## config.mk

```make
export PLATFORM = ihp-sg13g2
export DESIGN_NAME = hazard_control_unit
export DESIGN_NICKNAME = d
export VERILOG_FILES = /design/src/rtl/hazard_control_unit.sv
export SDC_FILE = /design/constraint.sdc
export NUM_CORES = 1
export LEC_CHECK = 0
export ABC_CLOCK_PERIOD_IN_PS = 3150
export BUFFER_PORTS_ARGS = -buffer_cell sg13g2_buf_1
export CORE_MARGIN = 25
export CORE_UTILIZATION = 35
export CTS_BUF_LIST = sg13g2_buf_16
export DETAILED_ROUTE_END_ITERATION = 12
export GPL_TIMING_DRIVEN = 0
export HOLD_SLACK_MARGIN = 0.05
export PLACE_DENSITY = 0.58
export SLEW_MARGIN = 25
export SYNTH_ARGS = -nofsm -noshare
export SYNTH_HDL_FRONTEND = slang
export SYNTH_SLANG_ARGS = --single-unit
```

## constraint.sdc

```tcl
create_clock -name clk -period 3.15 [get_ports clk]
set_input_delay 0 -clock clk [delete_from_list [all_inputs] [get_ports clk]]
set_output_delay 0 -clock clk [all_outputs]
set_load 0.005 [all_outputs]
```

## src/rtl/hazard_control_unit.sv

```systemverilog
// Hazard control for the 16-bit MINI-RISC pipeline.
// Freezes the front of the pipeline while a multi-cycle data-memory read sits
// in Execute, squashes Fetch/Decode on taken branches, steers Writeback
// forwarding to the Decode and Execute operands, and counts stall cycles and
// flush events in saturating performance counters.
module hazard_control_unit #(
  parameter int MEM_LAT = 3,
  parameter bit R0_ZERO = 1'b0
) (
  input  logic        clk,
  input  logic        reset,
  input  logic [2:0]  rs1_D,
  input  logic [2:0]  rs2_D,
  input  logic [2:0]  rs1_E,
  input  logic [2:0]  rs2_E,
  input  logic        mem_read_E,
  input  logic        branch_taken_E,
  input  logic [2:0]  rd_W,
  input  logic [1:0]  write_mode_W,
  input  logic        perf_clr,
  output logic        stall_F,
  output logic        stall_D,
  output logic        stall_E,
  output logic        flush_F,
  output logic        flush_D,
  output logic        fwd_a_D,
  output logic        fwd_b_D,
  output logic        fwd_a_E,
  output logic        fwd_b_E,
  output logic [15:0] stall_cnt,
  output logic [15:0] flush_cnt,
  output logic        busy
);

  // Number of cycles a read holds the pipeline.
  localparam int N = MEM_LAT - 1;
  localparam bit CAN_STALL = (N >= 1);
  // WAIT is entered after the first stall cycle with this many stalls left.
  localparam logic [7:0] WAIT_INIT = (N > 1) ? 8'(N - 1) : 8'd0;

  typedef enum logic [1:0] {
    IDLE    = 2'd0,
    WAIT    = 2'd1,
    RELEASE = 2'd2
  } state_t;

  state_t     state;
  logic [7:0] cnt;
  logic       stall;
  logic       flush;

  // Forwarding match: Writeback writes the register the operand reads.
  function automatic logic fwd_match(input logic [2:0] rs, input logic [2:0] rd,
                                     input logic [1:0] wm);
    return (wm != 2'd0) && (rd == rs) && !(R0_ZERO && (rd == 3'd0));
  endfunction

  // Stall decode: first stall cycle comes straight from IDLE, WAIT always stalls,
  // and reset masks everything so the stalls drop the moment reset rises.
  always_comb begin
    stall = 1'b0;
    if (reset) begin
      stall = 1'b0;
    end else begin
      case (state)
        IDLE:    stall = CAN_STALL & mem_read_E;
        WAIT:    stall = 1'b1;
        RELEASE: stall = 1'b0;
        default: stall = 1'b0;
      endcase
    end
  end

  // A branch held in E during a stall flushes in the first unstalled cycle.
  assign flush   = branch_taken_E & ~stall & ~reset;

  assign stall_F = stall;
  assign stall_D = stall;
  assign stall_E = stall;
  assign flush_F = flush;
  assign flush_D = flush;
  assign busy    = (state != IDLE);

  assign fwd_a_D = fwd_match(rs1_D, rd_W, write_mode_W);
  assign fwd_b_D = fwd_match(rs2_D, rd_W, write_mode_W);
  assign fwd_a_E = fwd_match(rs1_E, rd_W, write_mode_W);
  assign fwd_b_E = fwd_match(rs2_E, rd_W, write_mode_W);

  // Memory-read stall sequencer; RELEASE lets the held read advance out of E.
  always_ff @(posedge clk or posedge reset) begin
    if (reset) begin
      state <= IDLE;
      cnt   <= 8'd0;
    end else begin
      case (state)
        IDLE: begin
          if (CAN_STALL && mem_read_E) begin
            if (N == 1) begin
              state <= RELEASE;
            end else begin
              state <= WAIT;
              cnt   <= WAIT_INIT;
            end
          end
        end
        WAIT: begin
          cnt <= cnt - 8'd1;
          if (cnt == 8'd1) begin
            state <= RELEASE;
          end
        end
        RELEASE: state <= IDLE;
        default: state <= IDLE;
      endcase
    end
  end

  // Saturating performance counters; clear wins over increment.
  always_ff @(posedge clk or posedge reset) begin
    if (reset) begin
      stall_cnt <= 16'd0;
      flush_cnt <= 16'd0;
    end else begin
      if (perf_clr) begin
        stall_cnt <= 16'd0;
      end else if (stall && (stall_cnt != 16'hFFFF)) begin
        stall_cnt <= stall_cnt + 16'd1;
      end
      if (perf_clr) begin
        flush_cnt <= 16'd0;
      end else if (flush && (flush_cnt != 16'hFFFF)) begin
        flush_cnt <= flush_cnt + 16'd1;
      end
    end
  end

endmodule
```

* Word-level counts from Yosys, hierarchy flattened *
Cells that the tools add are included.

word-level totals
  flip-flop bits (word level) = 42
  input port bits = 22
  logic and storage cells = 46

operators by class
  add/sub/neg operators = 3
  equal/unequal tests = 10
  mux-type cells = 11
  bitwise gates (word level) = 4
  reduce and logical (&&, ||, !) cells = 14

operators by type and width
  operator               number
  $mux 16                4
  $add 16x1->16 const B  2
  $ne 16x16->1 const B   2
  $pmux 8 s2             1
  $eq 3x3->1             4
  $reduce_bool 2->1      5
  $eq 8x1->1 const B     1
  $mux 8                 1
  $sub 8x1->8 const B    1
  $logic_and 1x1->1      6
  $mux 2                 2
  $ne 2x2->1 const B     2
  $pmux 2 s2             1
  $reduce_and 2->1       2
  $and 1x1->1            2
  $eq 2x1->1 const B     1
  $logic_not 2->1        1
  $not 1->1              2
  $pmux 1 s2             1
  $mux 1                 1

* Depth between registers and ports, before layout *
Gate-level depths: netlist of run 1.

  depth in word-level cells = 9
  depth in mapped cells = 7
  depth with buffers taken out = 5

* Least setup slack after synthesis of run 1 *
OpenSTA, ideal clock, no wires.

  path kind = reg2reg
  start point = reg state[0]
  end point = reg stall_cnt[13]
  setup time = 122 ps
  arrival time = 1191 ps
  data required time = 3028 ps
  slack = 1837 ps
  cell stages (with the launch flop) = 8
  path buffers = 2
  period minus slack after synthesis = 1313 ps
  cell sequence = dfrbpq_1 -> buf_16 -> nor2_2 -> nor3_2 -> and4_1 -> buf_8 -> and4_1 -> mux2_1

between the ends
  longest elaborated chain between the ends = 5
  elaborated cells on any way between the ends = 6
  classes of those cells = eq/ne (1); mux (2); reduce/logical (3)

RTL lines
  element                                        RTL line  text
  start, declared                                47        state_t state;
  start signal, assigned                         92        state <= IDLE;
  start signal, assigned                         99        state <= RELEASE;
  start signal, assigned                         101       state <= WAIT;
  $eq 2x1->1 or $logic_not 2->1 (tied branches)  65        case (state)
  $pmux 1 s2 (*)                                 65
  $mux 1 (*)                                     62        if (reset) begin
  named net stall_D                              22        output logic stall_D,
  $logic_and 1x1->1 (*)                          126       end else if (stall && (stall_cnt != 16'hFFFF)) begin
  $reduce_bool 2->1 (no source line) (*)         n/a
  end signal, assigned                           127       stall_cnt <= stall_cnt + 16'd1;
  end, declared                                  30        output logic [15:0] stall_cnt,

Mark *: on every way through the listed nets, which the timed path passes. The rest lies on a longest branch.
A chain may end at the register's enable or synchronous reset.

* Worst setup path in the final report of run 1 *
  start point = reg state[0]
  end point = reg stall_cnt[13]

between the ends
  longest elaborated chain between the ends = 5
  elaborated cells on any way between the ends = 6
  classes of those cells = eq/ne (1); mux (2); reduce/logical (3)

RTL lines
  element                                        RTL line
  $eq 2x1->1 or $logic_not 2->1 (tied branches)  65
  $pmux 1 s2 (*)                                 65
  $mux 1 (*)                                     62
  $logic_and 1x1->1 (*)                          126
  $reduce_bool 2->1 (no source line) (*)         n/a

Every way passes the cells marked *; elsewhere a longest branch is shown, timed or not.

==> Implementation_results.wiki, run 1 <==
{| class="wikitable"
! Metric !! Value
|-
| Overflow after GRT || 0
|-
| Number of clock buffers inserted by TritonCTS || 9
|-
| Ratio of total power to cell area || 312 nW/um^2
|-
| Max_slew headroom || 86.7%
|-
| Post-synthesis cell type count || 32
|-
| Tap cell count || 0
|-
| Cell count along the critical path || 10
|-
| Mean post-synth cell area || 16.5 um^2
|-
| Main combinational cell family by area after synthesis || simple AND/OR/NAND/NOR gates
|-
| Primary FF master, synth || dfrbpq_1
|-
| Kind of cell adding the most delay to the critical path || buffers and inverters
|-
| Path class of the lowest-slack min-delay path || input port to register
|-
| Max Slew Vio Count || 0
|-
| Post-synthesis net count || 283
|-
| Routed length per placed instance || roughly 26 um
|-
| Xor and xnor area share after synthesis || 7.06%
|-
| Clock skew || 0.00160 ns
|-
| Antenna diode count || 0
|-
| Post-placement cell area || around 4900 um^2
|-
| Cells after Synth || between 200 and 300
|-
| Cells on Worst Hold Path || 3
|-
| Total vias in the final route || 2106
|-
| Cells along the critical path || buf_16 -> buf_1 -> nor2_2 -> nor3_2 -> buf_1 -> buf_1 -> and4_1 -> buf_8 -> and4_1 -> mux2_1
|-
| Transition time at the pin with the least slew margin || approximately 0.33 ns
|-
| Final period util || 55.5%
|-
| Number of warnings issued by yosys || 1
|-
| Number of primary I/O pins || 64
|-
| Launching instance or port of the critical path || state[0]
|-
| Avg Vias per Cell || slightly below 6
|-
| Cell occurring most often along the worst timing path || buf_1
|-
| Register-to-Register Setup Slack || 1.40 ns
|-
| Result of the run || complete, no violations
|-
| Clock transition at the registers of the reported paths || 0.02 ns
|-
| IR drop worst, VDD || 0.00307 V
|-
| Vertical extent of the die || 161 um
|-
| First-pass GRT wire length || 14700 um
|-
| Critical path arrival || 1.79 ns
|-
| Compound-cell area share of the yosys netlist || 10.1%
|-
| Fraction of the mapped netlist area in simple logic gates || 28.2%
|-
| Class of the most critical setup path || register to register
|-
| Number of core rows || 28
|-
| Number of max-fanout violations in the final report || 0
|-
| Critical Path Start Type || register
|-
| Level count of the clock H-tree || 3
|-
| Combined global-route utilization of all metal layers || ~5.0%
|-
| Endpoint of the worst setup timing path || stall_cnt[13]
|-
| Setup violators final || 0
|-
| CTS Root Cell || buf_16
|-
| Sum Neg Setup Slack || 0 ns
|-
| Core Area || 11700 um^2
|-
| DP Wirelength || approximately 7200 um
|-
| Filler cell count || 722
|-
| Area delta synth->final || 23.7%
|-
| CTS tree || built
|-
| FF-to-FF End || stall_cnt[13]
|-
| Initial cell density of the core || 37.0%
|-
| Synth Register Bits || 42
|-
| Final period demand of the worst path || between 1.5 and 2 ns
|-
| Post-layout total power || 1.67 mW
|-
| Final design area excluding fillers || 5340 um^2
|-
| Vias in the first global route || 2166
|-
| Post-CTS Resized || 0
|-
| Pin count of the biggest net entering global routing || 9
|-
| Worst r2r path cells || 10
|-
| RSZ-0062 raised after global routing || no
|-
| Cell with the biggest individual delay on the critical path || dfrbpq_1
|-
| Final net count || 374
|-
| Startpoint of the lowest-slack register-to-register path || state[0]
|-
| Delay of the slowest cell on the worst path || 0.21 ns
|-
| Overall routed net length || 9190 um
|-
| Detailed Routing Iterations Pass 1 || 4
|-
| Type of element capturing the critical path || register
|-
| Initial DRC Count || 106
|-
| Worst-path fanout max || 8
|-
| Required time of the critical path || 3.19 ns
|-
| Final count of hold timing violations || 0
|-
| Die area || 25900 um^2
|-
| GP Congestion || 0.533
|-
| Antenna violations before repair || 0
|-
| Number of port buffers || 62
|-
| Overall die width || 161 um
|-
| Final-layout worst hold slack || between 0.08 and 0.09 ns
|-
| Share of final-layout standard cells stronger than drive strength 1 || 5.06%
|-
| Max Cap Violations || 0
|-
| Insertion delay to the later sink of the worst-skew pair || ~0.16 ns
|-
| Share of cell area taken by muxes after synthesis || between 1 and 1.5%
|-
| Max Root-Sink Buffers || 2
|-
| Sequential-to-total area share from yosys stat || 47.7%
|-
| Clock sink total || 42
|-
| Syn Std Cell Area || 4320 um^2
|-
| # Post-CTS Setup Buffers || 0
|-
| Total buffers and inverters traversed by the critical path || 5
|-
| Remaining routing DRC violations || 0
|-
| Hold buffer count at cts || 0
|-
| Highest attainable clock frequency || ~570 MHz
|-
| Number of routed nets with antenna violations || 0
|-
| Static power due to leakage || 422 nW
|}
[where the power goes]
group	switching [mW]	internal (mW)
logic	0.122	0.0973
clock network	0.181	0.420
registers	0.0415	0.806
[logic make-up (layout without fill, tap and decap cells)]
family	Yosys count	count (layout)
muxes	3	3
AOI/OAI and AO/OA	42	42
xor gates and xnor gates	21	21
and+or+nand+nor	123	123
DFF	42	42
buffers and inverters	30	125
[cell usage in the layout, fill, tap and decap left out, drive strengths merged, types with 5 or more instances in the layout]
cell type	instances
a21o	5
a21oi	11
a22oi	8
and2	9
and3	11
and4	9
buf	101
dfrbpq	42
inv	24
nand2	7
nand3	16
nand4	11
nor2	25
nor2b	6
nor3	13
nor4	9
o21ai	15
xor2	21
[flip-flops by register name, indices dropped and copies added (netlist names)]
signal,count
stall_cnt,16
cnt,8
state,2
flush_cnt,16
[worst register-to-register path: cells and delay by family, from the launching register on]
family        cells  stage delay, ns
buf+inv           5            0.68
flops             1            0.21
mux               1            0.16
simple gates      4            0.59
[final cells by class]
type                       count  area [um^2]  area share, %
timing repair buffer          80          581           10.9
inverter                      18         98.0           1.83
multi-input combinational    189         2010           37.7
sequential                    42         2060           38.5
buffer                        12          151           2.82
clock inverter                 6         32.7          0.612
clock buffer                   9          408           7.65
[stage by stage]
| stage | instances | setup WS [ns] | utilization [%] |
|---|---|---|---|
| after global routing | 356 | 1.26 | 45.7 |
| after floorplan | 261 | 1.84 | - |
| final | 356 | 1.40 | 45.7 |
| after detailed placement | 341 | 1.42 | 41.9 |
| after CTS | 356 | 1.41 | 45.7 |
| after global placement | 323 | 1.70 | 40.8 |
[Yosys cell counts, types with 9 or more instances]
| library cell | count | area [um^2] |
|---|---|---|
| o21ai_1 | 15 | 136 |
| dfrbpq_1 | 42 | 2060 |
| inv_1 | 18 | 98.0 |
| and2_1 | 9 | 81.6 |
| nor3_1 | 12 | 109 |
| a21oi_1 | 10 | 90.7 |
| xor2_1 | 21 | 305 |
| nand3_1 | 16 | 145 |
| nor2_1 | 24 | 174 |
| nand4_1 | 11 | 120 |
| and3_1 | 11 | 140 |
| and4_1 | 9 | 131 |
[how the worst min path moves through the flow]
stage	start	end	slack (ns)
floorplan	reset	stall_D	0.06
global placement	rs1_E[0]	fwd_a_E	0.24
detailed placement	perf_clr	stall_cnt[13]	0.24
CTS	perf_clr	stall_cnt[13]	0.07
global route	perf_clr	stall_cnt[13]	0.08
finish	perf_clr	stall_cnt[13]	0.08
[per-layer routing]
metal	share of wire, %	wire length (um)	GRT usage [%]
Metal5	0	0	0
Metal4	0.64	59	0
Metal3	41	3790	7.33
Metal2	58	5340	13.2
No activity file was read; power rests on OpenSTA's default activity.
==> inputs of run 2 (changes only) <==
--- a/config.mk
+++ b/config.mk
@@ -5,7 +5,7 @@
 export SDC_FILE = /design/constraint.sdc
 export NUM_CORES = 1
 export LEC_CHECK = 0
-export ABC_CLOCK_PERIOD_IN_PS = 3150
+export ABC_CLOCK_PERIOD_IN_PS = 1800
 export BUFFER_PORTS_ARGS = -buffer_cell sg13g2_buf_1
 export CORE_MARGIN = 25
 export CORE_UTILIZATION = 35
==> constraint.sdc (replaced) <==
create_clock -name clk -period 1.8 [get_ports clk]
set_input_delay 0 -clock clk [delete_from_list [all_inputs] [get_ports clk]]
set_output_delay 0 -clock clk [all_outputs]
set_load 0.005 [all_outputs]
==> Implementation_results.wiki, run 2 (same netlist as run 1, synthesis figures left out) <==
{| class="wikitable"
! Metric !! Value
|-
| Result of the run || complete, no violations
|-
| Path class of the lowest-slack min-delay path || input port to register
|-
| Antenna diode count || 0 (unchanged)
|-
| Pre-CTS setup slack || 0.0714 ns (-1.35 ns)
|-
| FF-to-FF End || stall_cnt[13]
|-
| Max Root-Sink Buffers || 2 (unchanged)
|-
| Final period util || 90.1% (+35 points)
|-
| Clock sink total || 42 (unchanged)
|-
| Startpoint of the lowest-slack register-to-register path || state[0]
|-
| Clock network power share || 36.0% (about the same)
|-
| Level count of the clock H-tree || 3 (unchanged)
|-
| IR drop worst, VDD || 0.00537 V (+75%)
|-
| Final period demand of the worst path || 1.62 ns (-0.125 ns)
|-
| Cells on Worst Hold Path || 3 (unchanged)
|-
| Filler cell count || 720 (-0.28%)
|-
| Number of clock buffers inserted by TritonCTS || 9 (unchanged)
|-
| Critical Path Start Type || register
|-
| Switch share || 20.6% (about the same)
|-
| Portion of total power attributed to combinational logic || 13.2% (about the same)
|-
| Post-layout total power || 2.92 mW (+75%)
|-
| Number of routed nets with antenna violations || 0 (unchanged)
|-
| Critical path arrival || 1.67 ns (-0.12 ns)
|-
| Max Cap Violations || 0 (unchanged)
|-
| Metal4 routed wirelength || 54 um (-8.5%)
|-
| Detailed Routing Iterations Pass 1 || 4 (unchanged)
|-
| Internal Power || 2.32 mW (+75%)
|-
| Number of port buffers || 62 (unchanged)
|-
| Worst-path fanout max || 8 (unchanged)
|-
| Overflow after GRT || 0 (unchanged)
|-
| Routed length per placed instance || 25.8 um (+0.14%)
|-
| Clock skew || 0.00181 ns (+0.000211 ns)
|-
| Setup violators final || 0 (unchanged)
|-
| Top Registers || flush_cnt x16, stall_cnt x16, cnt x8
|-
| Sum Neg Setup Slack || 0 ns (unchanged)
|-
| CTS tree || built
|-
| Static power due to leakage || 422 nW (about the same)
|-
| Hold buffer count at cts || 0 (unchanged)
|-
| DP Wirelength || 7240 um (unchanged)
|-
| Type of element capturing the critical path || register
|-
| Pin count of the biggest net entering global routing || 9 (unchanged)
|-
| Final net count || 374 (unchanged)
|-
| Register-to-Register Setup Slack || 0.18 ns (-1.23 ns)
|-
| HP Start || perf_clr
|-
| Overall die width || 161 um (unchanged)
|-
| Class of the most critical setup path || register to register
|-
| Remaining routing DRC violations || 0 (unchanged)
|-
| Utilization of the core after routing || 45.7% (about the same)
|-
| Tap cell count || 0 (unchanged)
|-
| Share of final-layout standard cells stronger than drive strength 1 || 5.62% (+0.56 points)
|-
| Seq pwr share || 50.8% (about the same)
|-
| Net switching power || 602 uW (+75%)
|-
| # Post-CTS Setup Buffers || 0 (unchanged)
|-
| Initial DRC Count || 110 (+3.8%)
|-
| Max_slew headroom || 86.7% (unchanged)
|-
| Required time of the critical path || 1.84 ns (-1.35 ns)
|-
| Metal2 layer wirelength in the final routing || 5360 um (+0.51%)
|-
| Antenna violations before repair || 0 (unchanged)
|-
| Number of primary I/O pins || 64 (unchanged)
|-
| Insertion delay to the later sink of the worst-skew pair || 0.16 ns (about the same)
|-
| Combined global-route utilization of all metal layers || 4.97% (unchanged)
|-
| Overall routed net length || 9200 um (+0.14%)
|-
| Worst-case hold path end point || stall_cnt[13]
|-
| Transition time at the pin with the least slew margin || 0.334 ns (unchanged)
|-
| Commonest cells after routing, fill and taps aside || 86 x buf_1, 42 x dfrbpq_1, 24 x nor2_1, 24 x inv_1, 21 x xor2_1
|-
| CTS Root Cell || buf_16
|-
| GP Congestion || 0.533 (unchanged)
|-
| Most common cell after layout, fill and taps aside || buf_1
|-
| Highest attainable clock frequency || 616 MHz (+7.7%)
|-
| Final setup slack of the worst path || 0.178 ns (-1.23 ns)
|-
| Final count of hold timing violations || 0 (unchanged)
|-
| Post-CTS Resized || 0 (unchanged)
|-
| Core Area || 11700 um^2 (unchanged)
|-
| Max Slew Vio Count || 0 (unchanged)
|-
| Initial cell density of the core || 37.0% (unchanged)
|-
| WL Metal3 || 3780 um (-0.24%)
|-
| Vias in the first global route || 2166 (unchanged)
|-
| Number of core rows || 28 (unchanged)
|-
| RSZ-0062 raised after global routing || no
|-
| Clock transition at the registers of the reported paths || 0.02 ns (about the same)
|-
| Area delta synth->final || 23.7% (about the same)
|-
| Total vias in the final route || 2096 (-0.47%)
|-
| Avg Vias per Cell || 5.89 (-0.47%)
|-
| First-pass GRT wire length || 14700 um (unchanged)
|-
| Number of max-fanout violations in the final report || 0 (unchanged)
|-
| Die area || 25900 um^2 (unchanged)
|-
| Ratio of total power to cell area || 547 nW/um^2 (+75%)
|-
| Vertical extent of the die || 161 um (unchanged)
|-
| Worst r2r path cells || 10 (unchanged)
|}
run 2: cell count changes in the layout (fill, tap and decap cells not counted):
| cell | delta |
|---|---|
| buf_1 | -2 |
| buf_2 | +2 |
run 2: metal layers:
layer,part of all wire [%],vias up,track usage [%]
Metal2,58,930,13.2
Metal5,0,-,0
Metal4,0.59,0,0
Metal1,-,1150,-
Metal3,41,16,7.33
run 2: layout make-up:
cell class	count	area, um^2	area share (%)
timing repair buffer	80	584	10.9
clock buffer	9	408	7.64
sequential	42	2060	38.5
buffer	12	151	2.82
clock inverter	6	32.7	0.611
multi-input combinational	189	2010	37.7
inverter	18	98.0	1.83
run 2: worst max-delay path: stages, from the launching register on:
cell	delay, ns
dfrbpq_1	0.21
buf_16	0.09
buf_2	0.12
nor2_2	0.09
nor3_2	0.08
buf_1	0.15
buf_2	0.16
and4_1	0.19
buf_8	0.09
and4_1	0.18
mux2_1	0.16
run 2: power by group through the flow:
stage	logic, mW	registers, mW	clock network (mW)
after floorplan	0.273	1.48	0
after global placement	0.363	1.49	0
after global routing	0.436	1.50	1.10
after CTS	0.388	1.48	1.07
final	0.386	1.48	1.05
after detailed placement	0.385	1.49	0
run 2: worst max path at each step:
stage                     cells after the start  slack, ns  startpoint             to
after detailed placement                     10       0.07    state[0]  stall_cnt[13]
after global routing                         10       0.06    state[0]  stall_cnt[14]
final                                        10       0.18    state[0]  stall_cnt[13]
after CTS                                    10       0.06    state[0]  stall_cnt[13]
after global placement                        7       0.35    state[0]  stall_cnt[13]
after floorplan                               7       0.49    state[0]  stall_cnt[13]
run 2: metrics by stage:
step	hold slack (ns)	area (um^2)	std cells
floorplan	0.0559	4320	261
global placement	0.240	4770	323
detailed placement	0.243	4900	341
CTS	0.0715	5340	356
global route	0.0832	5340	356
finish	0.0849	5340	356
